File: config.mk
export PLATFORM = asap7
export DESIGN_NAME = fifo_uart_tx
export DESIGN_NICKNAME = d
export VERILOG_FILES = /design/src/rtl/uart_pkg.sv /design/src/rtl/uart_baud_gen.sv /design/src/rtl/fifo_uart_tx.sv
export SDC_FILE = /design/constraint.sdc
export NUM_CORES = 1
export LEC_CHECK = 0
export BUFFER_PORTS_ARGS = -buffer_cell BUFx2_ASAP7_75t_R
export CELL_PAD_IN_SITES_DETAIL_PLACEMENT = 1
export CELL_PAD_IN_SITES_GLOBAL_PLACEMENT = 2
export CORE_ASPECT_RATIO = 1.2
export CORE_MARGIN = 1
export CORE_UTILIZATION = 37
export CORNER = TC
export DETAILED_ROUTE_END_ITERATION = 8
export HOLD_SLACK_MARGIN = 5.0
export PLACE_DENSITY_LB_ADDON = 0.05
export SYNTH_ARGS = -nofsm -noshare
export SYNTH_HDL_FRONTEND = slang
export SYNTH_SLANG_ARGS = --single-unit
export TNS_END_PERCENT = 20
File: constraint.sdc
# times in ps, capacitances in fF
create_clock -name clk -period 276 [get_ports clk]
set_clock_uncertainty 5 [all_clocks]
set_input_delay 55.2 -clock clk [delete_from_list [all_inputs] [get_ports clk]]
set_output_delay 55.2 -clock clk [all_outputs]
set_load 0.5 [all_outputs]
File: src/rtl/uart_pkg.sv
// Shared encodings for the FIFO-fed UART transmitter: FSM state codes and line levels.
package uart_pkg;

  localparam logic [2:0] ST_IDLE   = 3'd0;
  localparam logic [2:0] ST_FETCH  = 3'd1;
  localparam logic [2:0] ST_LOAD   = 3'd2;
  localparam logic [2:0] ST_START  = 3'd3;
  localparam logic [2:0] ST_DATA   = 3'd4;
  localparam logic [2:0] ST_PARITY = 3'd5;
  localparam logic [2:0] ST_STOP   = 3'd6;

  typedef enum logic [2:0] {
    S_IDLE   = ST_IDLE,
    S_FETCH  = ST_FETCH,
    S_LOAD   = ST_LOAD,
    S_START  = ST_START,
    S_DATA   = ST_DATA,
    S_PARITY = ST_PARITY,
    S_STOP   = ST_STOP
  } uart_state_t;

  localparam logic UART_IDLE_LVL = 1'b1;
  localparam logic START_LVL     = 1'b0;

endpackage

File: src/rtl/uart_baud_gen.sv
// Baud counter: counts 0..CLK_DIV-1 and wraps; tick marks the last cycle of each bit period.
module uart_baud_gen #(
  parameter int CLK_DIV = 868,
  parameter int CWIDTH  = 16
) (
  input  logic clk,
  input  logic rst,
  input  logic clear,
  output logic tick
);

  localparam logic [CWIDTH-1:0] LAST_CNT = CWIDTH'(CLK_DIV - 1);

  logic [CWIDTH-1:0] cnt;

  assign tick = (cnt == LAST_CNT);

  always_ff @(posedge clk or posedge rst) begin
    if (rst) begin
      cnt <= '0;
    end else if (clear || tick) begin
      cnt <= '0;
    end else begin
      cnt <= cnt + 1'b1;
    end
  end

endmodule

File: src/rtl/fifo_uart_tx.sv
// UART transmitter draining a syncFifo read port; parity bit compiled in with FIFO_UART_PARITY_EN.
//  state  | meaning
//  IDLE   | line high, waiting for enable && !fifo_empty
//  FETCH  | one-cycle FIFO pop strobe
//  LOAD   | capture fifo_data (1-cycle read latency), clear baud counter
//  START  | start bit
//  DATA   | DWIDTH data bits, LSB first
//  PARITY | parity bit (FIFO_UART_PARITY_EN only)
//  STOP   | STOP_BITS stop bits; tx_done on the very last cycle
module fifo_uart_tx
  import uart_pkg::*;
#(
  parameter int DWIDTH     = 8,
  parameter int CLK_DIV    = 868,
  parameter int CWIDTH     = 16,
  parameter int STOP_BITS  = 1,
  parameter int PARITY_ODD = 0
) (
  input  logic              clk,
  input  logic              rst,
  input  logic              enable,
  input  logic              fifo_empty,
  input  logic [DWIDTH-1:0] fifo_data,
  output logic              fifo_rd_cs,
  output logic              fifo_rd_en,
  output logic              txd,
  output logic              busy,
  output logic              tx_done
);

  localparam int IW = $clog2(DWIDTH + 1);
  localparam logic [IW-1:0] LAST_DATA = IW'(DWIDTH - 1);
  localparam logic [IW-1:0] LAST_STOP = IW'(STOP_BITS - 1);

  uart_state_t       state;
  logic [DWIDTH-1:0] shift_reg;
  logic [IW-1:0]     bit_idx;
  logic              tick;
  logic              baud_clear;

`ifdef FIFO_UART_PARITY_EN
  localparam logic PAR_INIT = (PARITY_ODD != 0);
  logic parity_bit;
`else
  logic unused_parity_odd;
  assign unused_parity_odd = (PARITY_ODD != 0);
`endif

  // Counter held at zero until the start bit so every bit is exactly CLK_DIV cycles.
  assign baud_clear = (state == S_IDLE) || (state == S_FETCH) || (state == S_LOAD);
  assign fifo_rd_cs = fifo_rd_en;
  assign tx_done    = (state == S_STOP) && tick && (bit_idx == LAST_STOP);

  uart_baud_gen #(
    .CLK_DIV (CLK_DIV),
    .CWIDTH  (CWIDTH)
  ) u_baud_gen (
    .clk   (clk),
    .rst   (rst),
    .clear (baud_clear),
    .tick  (tick)
  );

  // txd/busy/rd_en are loaded together with the next state so they line up with it.
  always_ff @(posedge clk or posedge rst) begin
    if (rst) begin
      state      <= S_IDLE;
      shift_reg  <= '0;
      bit_idx    <= '0;
      txd        <= UART_IDLE_LVL;
      fifo_rd_en <= 1'b0;
      busy       <= 1'b0;
`ifdef FIFO_UART_PARITY_EN
      parity_bit <= 1'b0;
`endif
    end else begin
      fifo_rd_en <= 1'b0;
      case (state)
        S_IDLE: begin
          if (enable && !fifo_empty) begin
            state      <= S_FETCH;
            fifo_rd_en <= 1'b1;
            busy       <= 1'b1;
          end
        end
        S_FETCH: begin
          state <= S_LOAD;
        end
        S_LOAD: begin
          shift_reg <= fifo_data;
`ifdef FIFO_UART_PARITY_EN
          parity_bit <= (^fifo_data) ^ PAR_INIT;
`endif
          bit_idx <= '0;
          txd     <= START_LVL;
          state   <= S_START;
        end
        S_START: begin
          if (tick) begin
            txd   <= shift_reg[0];
            state <= S_DATA;
          end
        end
        S_DATA: begin
          if (tick) begin
            if (bit_idx == LAST_DATA) begin
              bit_idx <= '0;
`ifdef FIFO_UART_PARITY_EN
              txd   <= parity_bit;
              state <= S_PARITY;
`else
              txd   <= UART_IDLE_LVL;
              state <= S_STOP;
`endif
            end else begin
              bit_idx   <= bit_idx + 1'b1;
              shift_reg <= shift_reg >> 1;
              txd       <= shift_reg[1];
            end
          end
        end
`ifdef FIFO_UART_PARITY_EN
        S_PARITY: begin
          if (tick) begin
            txd   <= UART_IDLE_LVL;
            state <= S_STOP;
          end
        end
`endif
        S_STOP: begin
          if (tick) begin
            if (bit_idx == LAST_STOP) begin
              bit_idx <= '0;
              // Back-to-back only when data is already waiting; never pops an empty FIFO.
              if (enable && !fifo_empty) begin
                state      <= S_FETCH;
                fifo_rd_en <= 1'b1;
              end else begin
                state <= S_IDLE;
                busy  <= 1'b0;
              end
            end else begin
              bit_idx <= bit_idx + 1'b1;
            end
          end
        end
        default: begin
          state   <= S_IDLE;
          bit_idx <= '0;
          txd     <= UART_IDLE_LVL;
          busy    <= 1'b0;
        end
      endcase
    end
  end

endmodule
==> flow_results.xml, run 1 <==
<?xml version="1.0" encoding="UTF-8"?>
<metrics>
  <group name="outcome">
    <metric name="status" unit="">complete, but fails checks</metric>
    <metric name="violations" unit="">setup timing</metric>
  </group>
  <group name="critical_path">
    <metric name="crit_fanout" unit="">2</metric>
    <metric name="buf_inv_on_cp" unit="">1</metric>
    <metric name="worst_ep_required_time" unit="ps">216</metric>
    <metric name="crit_arrival" unit="ps">265</metric>
    <metric name="crit_slowest_cell" unit="">DFFASRHQNx1_ASAP7_75t_R</metric>
    <metric name="cpLargestDelayFamily" unit="">simple AND/OR/NAND/NOR gates</metric>
    <metric name="timing.critical_path.cells" unit="">AND4x1, AND5x1, AND2x2, AND3x4, BUFx6f</metric>
    <metric name="timing_worst_setup_path_type" unit="">reg2out</metric>
    <metric name="startpoint_type" unit="">flip-flop</metric>
    <metric name="timing.critical_path.slowest_cell_delay" unit="ps">66</metric>
    <metric name="cp-end-kind" unit="">output port</metric>
  </group>
  <group name="run">
    <metric name="timing.max_cap.violations" unit="">0</metric>
  </group>
  <group name="clock_network">
    <metric name="h-tree-depth" unit="">2</metric>
    <metric name="tritoncts" unit="">done</metric>
    <metric name="numCtsBuffers" unit="">5</metric>
    <metric name="cts.sink_count" unit="">34</metric>
    <metric name="max-clock-path-buffers" unit="">2</metric>
    <metric name="cts_hold_buffers" unit="">0</metric>
    <metric name="worst_setup_hold_path_clk_slew" unit="ps">35</metric>
    <metric name="insertion_delay" unit="ps">53</metric>
    <metric name="cts.root.buffer_cell" unit="">BUFx2_ASAP7_75t_R</metric>
  </group>
  <group name="pwr">
    <metric name="worst_ir_drop_on_vdd" unit="mV">1.74</metric>
    <metric name="totalPowerFinal" unit="uW">188</metric>
    <metric name="power_density" unit="nW/um2">4770</metric>
    <metric name="total_leakage_power" unit="uW">0.0370</metric>
  </group>
  <group name="global_route">
    <metric name="grt_remaining_overflow" unit="">0</metric>
    <metric name="grt_pass1_vias" unit="">2325</metric>
    <metric name="grt_max_degree" unit="">24</metric>
    <metric name="global_route.usage.total" unit="%">6.92</metric>
    <metric name="grt_first_pass_wirelength" unit="mm">1.08</metric>
  </group>
  <group name="layout">
    <metric name="layout-area-overhead-vs-synth" unit="%">28.9</metric>
    <metric name="num-fill-cells" unit="">545</metric>
    <metric name="antennaDiodeCount" unit="">0</metric>
    <metric name="drive_gt1_share" unit="%">34.2</metric>
    <metric name="final_core_utilization" unit="%">49.1</metric>
    <metric name="layout.nets" unit="">316</metric>
    <metric name="flip_flop_count_of_the_largest_register_after_layout" unit="">16</metric>
    <metric name="final_area" unit="um2">39.5</metric>
  </group>
  <group name="sta">
    <metric name="layout_min_cycle_time" unit="ps">326</metric>
    <metric name="timing.final.crit_share" unit="%">118</metric>
    <metric name="grt_setup_unrepaired" unit="">yes</metric>
    <metric name="timing_max_transition_violations_final" unit="">0</metric>
    <metric name="worstMarginPinSlew" unit="ps">111</metric>
    <metric name="setup-violations-final" unit="">16</metric>
    <metric name="fin_setup_tns" unit="ps">-201</metric>
    <metric name="finalHoldViolations" unit="">0</metric>
    <metric name="slew_headroom" unit="%">65.2</metric>
    <metric name="final.setup.worst_slack" unit="ps">-49.5</metric>
    <metric name="worst_hold_margin" unit="ps">16.2</metric>
    <metric name="maxClockFrequency" unit="MHz">3070</metric>
  </group>
  <group name="routing">
    <metric name="route.antenna.remaining_nets" unit="">0</metric>
    <metric name="detailroute.wirelength.m3" unit="um">368</metric>
    <metric name="routed_wirelength" unit="um">662</metric>
    <metric name="detail_route.vias_per_cell" unit="">6.15</metric>
    <metric name="dr_total_vias" unit="">2311</metric>
    <metric name="m4_wirelength" unit="um">20</metric>
    <metric name="wirelength_m2" unit="um">255</metric>
    <metric name="drt-initial-drc-count" unit="">71</metric>
    <metric name="drc_errors" unit="">0</metric>
    <metric name="routedWlPerCell" unit="um">1.76</metric>
    <metric name="first_pass_iters" unit="">3</metric>
  </group>
  <group name="yosys">
    <metric name="sequential_element_share_of_the_synthesized_area" unit="%">42.1</metric>
    <metric name="synth_largest_area_cell" unit="">DFFASRHQNx1_ASAP7_75t_R</metric>
    <metric name="synth_seq_cells" unit="">34</metric>
    <metric name="synth_warnings" unit="">1</metric>
    <metric name="synth_area_per_cell" unit="um2">0.142</metric>
    <metric name="post_synth_num_cell_types" unit="">37</metric>
    <metric name="netlist_area" unit="um2">30.6</metric>
    <metric name="syn_inst" unit="">215</metric>
    <metric name="post_synth_main_area_contributors" unit="">DFFASRHQNx1_ASAP7_75t_R, AND3x1_ASAP7_75t_R, NAND2x1_ASAP7_75t_R</metric>
    <metric name="synth_top_cell_area_share" unit="%">42.1</metric>
  </group>
  <group name="die">
    <metric name="die_x" unit="um">10.3</metric>
    <metric name="placementRows" unit="">36</metric>
    <metric name="initial_utilization" unit="%">38.1</metric>
    <metric name="io_pins" unit="">17</metric>
    <metric name="design.die.area" unit="um2">123</metric>
    <metric name="die_y" unit="um">12.0</metric>
    <metric name="coreArea" unit="um2">80.3</metric>
  </group>
  <group name="worst_hold_path">
    <metric name="hold_class" unit="">in2reg</metric>
  </group>
  <group name="placed_design">
    <metric name="detailed_placer_s_ending_hpwl" unit="um">492</metric>
    <metric name="gpl.final_weighted_congestion" unit="">0.540</metric>
    <metric name="port_buffers" unit="">16</metric>
    <metric name="postPlaceCellArea" unit="um2">37.5</metric>
  </group>
</metrics>
power breakdown:
group          switching (uW)  total [uW]  internal (uW)
Clock                    50.5        74.4           23.8
Combinational            9.08        14.2           5.10
Sequential               1.52        99.7           98.2
synth_stat cells, drive strengths merged:
cell type and number:
AO31 1, AND3 18, AO221 1, AND4 10, NOR2 4, NAND3 2, XNOR2 1, AND5 5
NOR3 1, AOI211 1, OA21 2, OR5 1, OR3 10, OAI21 7, OA211 3, OAI22 1
OR2 8, DFFASRHQN 34, INV 23, AOI22 8, AO32 4, BUF 11, AO22 8, TIEHI 1
NAND2 18, AND2 11, XOR2 3, OR4 3, AO33 1, OA22 1, AOI21 3, AO21 10
cells in the final DEF (no fill, tap or decap), types with 3 or more instances in the layout:
cell type,instances
TIEHIx1_ASAP7_75t_R,34
OA211x2_ASAP7_75t_R,3
AND5x1_ASAP7_75t_R,5
OR4x1_ASAP7_75t_R,3
AND3x1_ASAP7_75t_R,16
DFFASRHQNx1_ASAP7_75t_R,34
AO32x1_ASAP7_75t_R,4
NAND2x1_ASAP7_75t_R,18
BUFx2_ASAP7_75t_R,21
OR3x1_ASAP7_75t_R,10
BUFx6f_ASAP7_75t_R,10
INVx1_ASAP7_75t_R,21
OR2x2_ASAP7_75t_R,8
AOI21x1_ASAP7_75t_R,3
AND2x2_ASAP7_75t_R,11
AO22x1_ASAP7_75t_R,7
AOI22x1_ASAP7_75t_R,8
BUFx3_ASAP7_75t_R,35
AND4x1_ASAP7_75t_R,9
NOR2x1_ASAP7_75t_R,4
XOR2x2_ASAP7_75t_R,3
OAI21x1_ASAP7_75t_R,7
AO21x1_ASAP7_75t_R,10
cell type report:
cell class              instances  area, um2  share of cell area [%]
multi-input cells             146       15.7                    39.8
flip-flops and latches         34       12.9                    32.7
repair buffers                 60       5.61                    14.2
well taps                      72       2.10                    5.32
tie cells                      34       1.49                    3.77
inverters                      23       1.12                    2.85
clock buffers                   6      0.437                    1.11
clock inverters                 1     0.0875                   0.222
worst reg2reg max path, delay by kind of cell, from the launching register on:
| kind | cells | stage delay [ps] |
|---|---|---|
| simple gates | 5 | 159 |
| flops | 1 | 66 |
| buf+inv | 2 | 49 |
path summary, 6_finish.rpt:
| path | start | end | depth (start not counted) | slack (ps) |
|---|---|---|---|---|
| worst max-delay path | u_baud_gen.cnt[13]$_DFF_PP0_ | tx_done | 5 | -50 |
| worst min-delay path | fifo_data[7] | shift_reg[7]$_DFFE_PP0P_ | 2 | 16 |
| worst max register to register | u_baud_gen.cnt[3]$_DFF_PP0_ | u_baud_gen.cnt[10]$_DFF_PP0_ | 7 | -20 |
| worst min register to register | shift_reg[0]$_DFFE_PP0P_ | shift_reg[0]$_DFFE_PP0P_ | 1 | 50 |
| max in group asynchronous | rst | state[1]$_DFFE_PP0P_ | 3 | 170 |
| min in group asynchronous | rst | shift_reg[1]$_DFFE_PP0P_ | 2 | 17 |
cell families (layout without fill, tap and decap cells):
group,count (synthesis),in the layout,synth area share (%)
compound gates,51,51,20.5
other cells,1,34,0.143
simple gates,91,91,27.9
flops,34,34,42.1
buf+inv,34,90,7.29
xor+xnor,4,4,2.10
routing by layer:
layer / GRT usage [%] / part of all wire, %
M7: 0 / 0
M6: 0 / 0
M5: 2.23 / 2.6
M4: 1.45 / 3.0
M3: 16.7 / 56
M2: 12.9 / 39
through the flow:
step | cells | setup WS (ps)
2_1_floorplan | 248 | -32.1
3_3_place_gp | 358 | -5.69
3_5_place_dp | 358 | -10.5
4_1_cts | 373 | -55.8
5_1_grt | 376 | -60.5
6_report | 376 | -49.5
what timing repair did:
action                                  in CTS  in global routing
setup buffers                                8                  5
gates resized for setup                      5                  3
endpoints found under the setup margin      14                 31
endpoints found under the hold margin        0                  0
pin swaps                                   17                  7
No activity file was read; power rests on OpenSTA's default activity.
==> run 2: changes to the inputs <==
TNS_END_PERCENT = 50   (was 20)
==> run 2 against run 1 <==
Net effect:
- largest cell class unchanged
- clock power increased by 24%
- register-to-register slack worse by 7 ps
- largest power group unchanged
- sequential cell count unchanged
- first-iteration DRC count decreased by 32%
- the flow still finishes with violations (setup timing)
- hold slack lost 0.99 ps
- sequential share of layout area fell by 0.78 points
- critical endpoint unchanged
- via count grew 2.0%
- fmax up 0.40%
- critical path depth stayed put
- design area is 2.4% higher
- combinational power hardly changed
==> flow_results.xml, run 2 (synthesis results as in run 1) <==
<?xml version="1.0" encoding="UTF-8"?>
<metrics>
  <group name="die">
    <metric name="placementRows" unit="">36</metric>
    <metric name="io_pins" unit="">17</metric>
    <metric name="die_y" unit="um">12.0</metric>
    <metric name="die_x" unit="um">10.3</metric>
    <metric name="coreArea" unit="um2">80.3</metric>
    <metric name="design.die.area" unit="um2">123</metric>
    <metric name="initial_utilization" unit="%">38.1</metric>
  </group>
  <group name="routing">
    <metric name="detail_route.vias_per_cell" unit="">6.11</metric>
    <metric name="drt-initial-drc-count" unit="">48</metric>
    <metric name="dr_total_vias" unit="">2358</metric>
    <metric name="routedWlPerCell" unit="um">1.80</metric>
    <metric name="first_pass_iters" unit="">3</metric>
    <metric name="route.antenna.remaining_nets" unit="">0</metric>
    <metric name="drc_errors" unit="">0</metric>
    <metric name="routed_wirelength" unit="um">693</metric>
  </group>
  <group name="global_route">
    <metric name="grt_first_pass_wirelength" unit="mm">1.13</metric>
    <metric name="grt_max_degree" unit="">24</metric>
    <metric name="grt_pass1_vias" unit="">2387</metric>
    <metric name="grt_remaining_overflow" unit="">0</metric>
    <metric name="global_route.usage.total" unit="%">7.18</metric>
  </group>
  <group name="layout">
    <metric name="drive_gt1_share" unit="%">36.0</metric>
    <metric name="layout.nets" unit="">325</metric>
    <metric name="flip_flop_count_of_the_largest_register_after_layout" unit="">16</metric>
    <metric name="layout-area-overhead-vs-synth" unit="%">32.0</metric>
    <metric name="antennaDiodeCount" unit="">0</metric>
    <metric name="layout_common_cells" unit="">BUFx3_ASAP7_75t_R, DFFASRHQNx1_ASAP7_75t_R, TIEHIx1_ASAP7_75t_R, INVx1_ASAP7_75t_R, BUFx2_ASAP7_75t_R</metric>
    <metric name="mostFrequentLayoutCell" unit="">BUFx3_ASAP7_75t_R</metric>
    <metric name="num-fill-cells" unit="">582</metric>
  </group>
  <group name="sta">
    <metric name="timing_max_transition_violations_final" unit="">0</metric>
    <metric name="maxClockFrequency" unit="MHz">3080</metric>
    <metric name="timing.final.crit_share" unit="%">117</metric>
    <metric name="setup-violations-final" unit="">7</metric>
    <metric name="layout_min_cycle_time" unit="ps">324</metric>
    <metric name="worstMarginPinSlew" unit="ps">109</metric>
    <metric name="slew_headroom" unit="%">65.9</metric>
    <metric name="grt_setup_unrepaired" unit="">yes</metric>
    <metric name="finalHoldViolations" unit="">0</metric>
    <metric name="worst_hold_margin" unit="ps">15.3</metric>
    <metric name="final.setup.worst_slack" unit="ps">-48.3</metric>
  </group>
  <group name="pwr">
    <metric name="power_density" unit="nW/um2">5090</metric>
    <metric name="power.net_switching" unit="uW">63.1</metric>
    <metric name="reg_power_share" unit="%">48.4</metric>
    <metric name="total_leakage_power" unit="uW">0.0389</metric>
    <metric name="combinationalPowerShare" unit="%">6.9</metric>
    <metric name="swShare" unit="%">30.7</metric>
    <metric name="totalPowerFinal" unit="uW">206</metric>
    <metric name="p_clk_share" unit="%">44.7</metric>
    <metric name="worst_ir_drop_on_vdd" unit="mV">1.95</metric>
    <metric name="cellInternalPower" unit="uW">143</metric>
  </group>
  <group name="critical_path">
    <metric name="crit_arrival" unit="ps">264</metric>
    <metric name="crit_start" unit="">u_baud_gen.cnt[11]$_DFF_PP0_</metric>
    <metric name="cp-end-kind" unit="">output port</metric>
    <metric name="timing_worst_setup_path_type" unit="">reg2out</metric>
    <metric name="startpoint_type" unit="">flip-flop</metric>
    <metric name="crit_fanout" unit="">2</metric>
    <metric name="worst_ep_required_time" unit="ps">216</metric>
    <metric name="critical_path.reg2reg.startpoint" unit="">u_baud_gen.cnt[4]$_DFF_PP0_</metric>
  </group>
  <group name="placed_design">
    <metric name="port_buffers" unit="">16</metric>
    <metric name="gpl.final_weighted_congestion" unit="">0.541</metric>
    <metric name="dpl_worst_slack" unit="ps">-9.24</metric>
    <metric name="detailed_placer_s_ending_hpwl" unit="um">508</metric>
  </group>
  <group name="clock_network">
    <metric name="numCtsBuffers" unit="">5</metric>
    <metric name="cts.sink_count" unit="">34</metric>
    <metric name="tritoncts" unit="">done</metric>
    <metric name="insertion_delay" unit="ps">52</metric>
    <metric name="max-clock-path-buffers" unit="">2</metric>
    <metric name="h-tree-depth" unit="">2</metric>
    <metric name="cts.root.buffer_cell" unit="">BUFx2_ASAP7_75t_R</metric>
    <metric name="worst_setup_hold_path_clk_slew" unit="ps">35</metric>
  </group>
  <group name="outcome">
    <metric name="status" unit="">complete, but fails checks</metric>
    <metric name="violations" unit="">setup timing</metric>
  </group>
  <group name="run">
    <metric name="timing.max_cap.violations" unit="">0</metric>
  </group>
  <group name="worst_hold_path">
    <metric name="hold_class" unit="">in2async</metric>
  </group>
</metrics>
## run 2: cell count changes in the layout (fill, tap and decap cells not counted), sizes merged
| cell | previous run | this run |
|---|---|---|
| BUF | 66 | 76 |
## run 2: area by class of cell
| cell class | count | area [um2] | share of cell area, % |
|---|---|---|---|
| timing repair buffer | 69 | 6.37 | 15.8 |
| clock inverter | 1 | 0.102 | 0.253 |
| tap | 72 | 2.10 | 5.19 |
| tie | 34 | 1.49 | 3.68 |
| inverter | 23 | 1.12 | 2.78 |
| clock buffer | 7 | 0.642 | 1.59 |
| multi-input combinational | 146 | 15.7 | 38.9 |
| sequential | 34 | 12.9 | 31.9 |
## run 2: worst paths after layout
path | slack, ps | cells after the start | end
worst max-delay path | -48 | 5 | tx_done
worst min register to register | 50 | 1 | shift_reg[0]$_DFFE_PP0P_
worst max register to register | -27 | 6 | u_baud_gen.cnt[15]$_DFF_PP0_
worst min-delay path | 15 | 2 | shift_reg[6]$_DFFE_PP0P_
min in group clk | 16 | 2 | shift_reg[7]$_DFFE_PP0P_
max in group asynchronous | 173 | 3 | state[2]$_DFFE_PP0P_
## run 2: repair_timing
| action | CTS | global route |
|---|---|---|
| cloned | 0 | 0 |
| setup buffers | 11 | 6 |
| hold buffers | 0 | 0 |
| setup endpoints to repair | 15 | 25 |
| pin swaps | 6 | 5 |
| gates resized for setup | 0 | 6 |
## run 2: power groups by stage
| stage | logic [uW] | clock network, uW | registers, uW |
|---|---|---|---|
| after global routing | 15.5 | 98.0 | 99.6 |
| after detailed placement | 14.1 | 0 | 103 |
| final | 14.2 | 92.0 | 99.6 |
| after global placement | 13.9 | 0 | 103 |
| after floorplan | 9.70 | 0 | 103 |
| after CTS | 14.2 | 94.1 | 99.6 |
## run 2: stage by stage
step	setup TNS, ps	std cells	util, %	instance area [um2]
2_1_floorplan	-260	248	-	32.1
3_3_place_gp	-12.5	362	47.1	37.8
3_5_place_dp	-34.5	362	47.1	37.8
4_1_cts	-137	381	49.3	39.6
5_1_grt	-201	386	50.3	40.4
6_report	-131	386	50.3	40.4
## run 2: critical path, stage by stage, from the launching register on
cell and delay, ps:
DFFASRHQNx1_ASAP7_75t_R 66, AND4x1_ASAP7_75t_R 34, AND5x1_ASAP7_75t_R 39, AND2x2_ASAP7_75t_R 23, AND3x1_ASAP7_75t_R 30, BUFx3_ASAP7_75t_R 20
## run 2: layer usage
metal	GRT usage [%]	vias to the layer above	routed length (um)
M7	0	-	0
M6	0	0	0
M5	1.89	0	14
M4	1.55	14	24
M3	17.8	61	403
M2	13.2	1350	251
M1	-	933	-
==> run 3: changes to the inputs <==
SKIP_CTS_REPAIR_TIMING = 1   (was not set)
==> run 3 against run 2 <==
Net effect:
- the flow still finishes with violations (setup timing)
- clock power is 2% higher
- die area stayed put
- final cell count is 0.78% lower
- critical endpoint unchanged
==> flow_results.xml, run 3 (synthesis results as in run 1) <==
<?xml version="1.0" encoding="UTF-8"?>
<metrics>
  <group name="clock_network">
    <metric name="cts.sink_count" unit="">34</metric>
    <metric name="insertion_delay" unit="ps">53</metric>
    <metric name="worst_setup_hold_path_clk_slew" unit="ps">36</metric>
    <metric name="numCtsBuffers" unit="">5</metric>
    <metric name="tritoncts" unit="">done</metric>
    <metric name="h-tree-depth" unit="">2</metric>
    <metric name="max-clock-path-buffers" unit="">2</metric>
    <metric name="cts.root.buffer_cell" unit="">BUFx2_ASAP7_75t_R</metric>
  </group>
  <group name="worst_hold_path">
    <metric name="hold_class" unit="">in2async</metric>
  </group>
  <group name="layout">
    <metric name="drive_gt1_share" unit="%">38.6</metric>
    <metric name="layout-area-overhead-vs-synth" unit="%">33.2</metric>
    <metric name="instances_no_fill" unit="">383</metric>
    <metric name="layout_common_cells" unit="">BUFx3_ASAP7_75t_R, DFFASRHQNx1_ASAP7_75t_R, TIEHIx1_ASAP7_75t_R, INVx1_ASAP7_75t_R, BUFx2_ASAP7_75t_R</metric>
    <metric name="flip_flop_count_of_the_largest_register_after_layout" unit="">16</metric>
    <metric name="final_core_utilization" unit="%">50.8</metric>
    <metric name="antennaDiodeCount" unit="">0</metric>
    <metric name="layout.nets" unit="">322</metric>
    <metric name="mostFrequentLayoutCell" unit="">BUFx3_ASAP7_75t_R</metric>
  </group>
  <group name="pwr">
    <metric name="combinationalPowerShare" unit="%">7.1</metric>
    <metric name="power.net_switching" unit="uW">65.0</metric>
    <metric name="cellInternalPower" unit="uW">143</metric>
    <metric name="swShare" unit="%">31.2</metric>
    <metric name="total_leakage_power" unit="uW">0.0390</metric>
    <metric name="reg_power_share" unit="%">47.9</metric>
    <metric name="power_density" unit="nW/um2">5100</metric>
    <metric name="worst_ir_drop_on_vdd" unit="mV">1.97</metric>
    <metric name="p_clk_share" unit="%">45.0</metric>
  </group>
  <group name="critical_path">
    <metric name="critical_path.reg2reg.startpoint" unit="">u_baud_gen.cnt[4]$_DFF_PP0_</metric>
    <metric name="cp-end-kind" unit="">output port</metric>
    <metric name="crit_slowest_cell" unit="">DFFASRHQNx1_ASAP7_75t_R</metric>
    <metric name="timing_worst_setup_path_type" unit="">reg2out</metric>
    <metric name="timing.critical_path.cells" unit="">NOR2x1, AND5x2, AND2x4, AND3x4, BUFx6f</metric>
    <metric name="startpoint_type" unit="">flip-flop</metric>
    <metric name="crit_arrival" unit="ps">263</metric>
    <metric name="crit_fanout" unit="">3</metric>
    <metric name="r2r_end" unit="">u_baud_gen.cnt[10]$_DFF_PP0_</metric>
    <metric name="timing.critical_path.slowest_cell_delay" unit="ps">76</metric>
    <metric name="worst_reg2reg_path_depth" unit="">7</metric>
    <metric name="setup_slack_reg_to_reg" unit="ps">-26</metric>
    <metric name="worst_ep_required_time" unit="ps">216</metric>
  </group>
  <group name="die">
    <metric name="die_x" unit="um">10.3</metric>
    <metric name="placementRows" unit="">36</metric>
    <metric name="io_pins" unit="">17</metric>
    <metric name="die_y" unit="um">12.0</metric>
    <metric name="coreArea" unit="um2">80.3</metric>
    <metric name="initial_utilization" unit="%">38.1</metric>
    <metric name="design.die.area" unit="um2">123</metric>
  </group>
  <group name="routing">
    <metric name="detail_route.vias_per_cell" unit="">6.30</metric>
    <metric name="routed_wirelength" unit="um">688</metric>
    <metric name="m4_wirelength" unit="um">25</metric>
    <metric name="dr_total_vias" unit="">2412</metric>
    <metric name="route.antenna.remaining_nets" unit="">0</metric>
    <metric name="drt-initial-drc-count" unit="">33</metric>
    <metric name="first_pass_iters" unit="">3</metric>
    <metric name="routedWlPerCell" unit="um">1.80</metric>
    <metric name="wirelength_m2" unit="um">258</metric>
    <metric name="drc_errors" unit="">0</metric>
    <metric name="detailroute.wirelength.m3" unit="um">390</metric>
  </group>
  <group name="global_route">
    <metric name="global_route.usage.total" unit="%">7.01</metric>
    <metric name="grt_first_pass_wirelength" unit="mm">1.10</metric>
    <metric name="grt_pass1_vias" unit="">2345</metric>
    <metric name="grt_remaining_overflow" unit="">0</metric>
    <metric name="grt_max_degree" unit="">24</metric>
  </group>
  <group name="outcome">
    <metric name="status" unit="">complete, but fails checks</metric>
    <metric name="violations" unit="">setup timing</metric>
  </group>
  <group name="sta">
    <metric name="layout_min_cycle_time" unit="ps">323</metric>
    <metric name="setup-violations-final" unit="">16</metric>
    <metric name="final.setup.worst_slack" unit="ps">-47.1</metric>
    <metric name="maxClockFrequency" unit="MHz">3090</metric>
    <metric name="timing_max_transition_violations_final" unit="">0</metric>
    <metric name="worstMarginPinSlew" unit="ps">109</metric>
    <metric name="finalHoldViolations" unit="">0</metric>
    <metric name="slew_headroom" unit="%">66.0</metric>
    <metric name="timing.final.crit_share" unit="%">117</metric>
    <metric name="grt_setup_unrepaired" unit="">yes</metric>
  </group>
  <group name="placed_design">
    <metric name="gpl.final_weighted_congestion" unit="">0.541</metric>
    <metric name="detailed_placer_s_ending_hpwl" unit="um">508</metric>
    <metric name="dpl_worst_slack" unit="ps">-9.24</metric>
    <metric name="port_buffers" unit="">16</metric>
    <metric name="dp.cells" unit="">362</metric>
  </group>
  <group name="run">
    <metric name="timing.max_cap.violations" unit="">0</metric>
  </group>
</metrics>
## run 3: cell types whose count changed in the layout (fill, tap and decap cells not counted), sizes merged
cell	before	now
BUF	76	73
## run 3: worst max-delay path by stage
stage / from / endpoint / slack, ps
2_1_floorplan: state[1]$_DFFE_PP0P_ / shift_reg[7]$_DFFE_PP0P_ / -29
3_3_place_gp: u_baud_gen.cnt[4]$_DFF_PP0_ / u_baud_gen.cnt[15]$_DFF_PP0_ / -5
3_5_place_dp: u_baud_gen.cnt[4]$_DFF_PP0_ / shift_reg[7]$_DFFE_PP0P_ / -9
4_1_cts: u_baud_gen.cnt[8]$_DFF_PP0_ / tx_done / -63
5_1_grt: u_baud_gen.cnt[0]$_DFF_PP0_ / tx_done / -56
6_report: u_baud_gen.cnt[0]$_DFF_PP0_ / tx_done / -47
## run 3: cell type report
type	count	area, um2
clock inverter	1	0.102
tap	72	2.10
clock buffer	7	0.642
timing repair buffer	66	6.11
multi-input combinational	146	16.3
sequential	34	12.9
fill	572	39.5
inverter	23	1.12
tie	34	1.49
## run 3: per-layer routing
| layer | vias up | global-route usage [%] | share of wire [%] |
|---|---|---|---|
| M5 | 0 | 1.89 | 2.0 |
| M4 | 15 | 1.55 | 3.6 |
| M7 | - | 0 | 0 |
| M3 | 69 | 17.1 | 57 |
| M6 | 0 | 0 | 0 |
| M1 | 927 | - | - |
| M2 | 1401 | 13.2 | 38 |
## run 3: power by group through the flow
stage                     Combinational, uW  Clock, uW  Sequential [uW]
final                                  14.8       93.6             99.7
after global routing                   16.2       98.2             99.7
after CTS                              14.2       94.1             99.6
after detailed placement               14.1          0              103
after global placement                 13.9          0              103
after floorplan                        9.70          0              103
## run 3: metrics by stage
step                      setup TNS, ps  hold WS, ps  instance area [um2]  power [uW]
after floorplan                    -260         48.6                 32.1         112
after global placement            -12.5         51.1                 37.8         117
after detailed placement          -34.5         50.8                 37.8         117
after CTS                          -153         14.6                 38.5         208
after global routing               -335         11.5                 40.8         214
final                              -225         14.7                 40.8         208
## run 3: worst max-delay path, delay by kind of cell, from the launching register on
kind	cells	cell delay [ps]
buf+inv	1	16
flops	1	76
simple gates	4	116
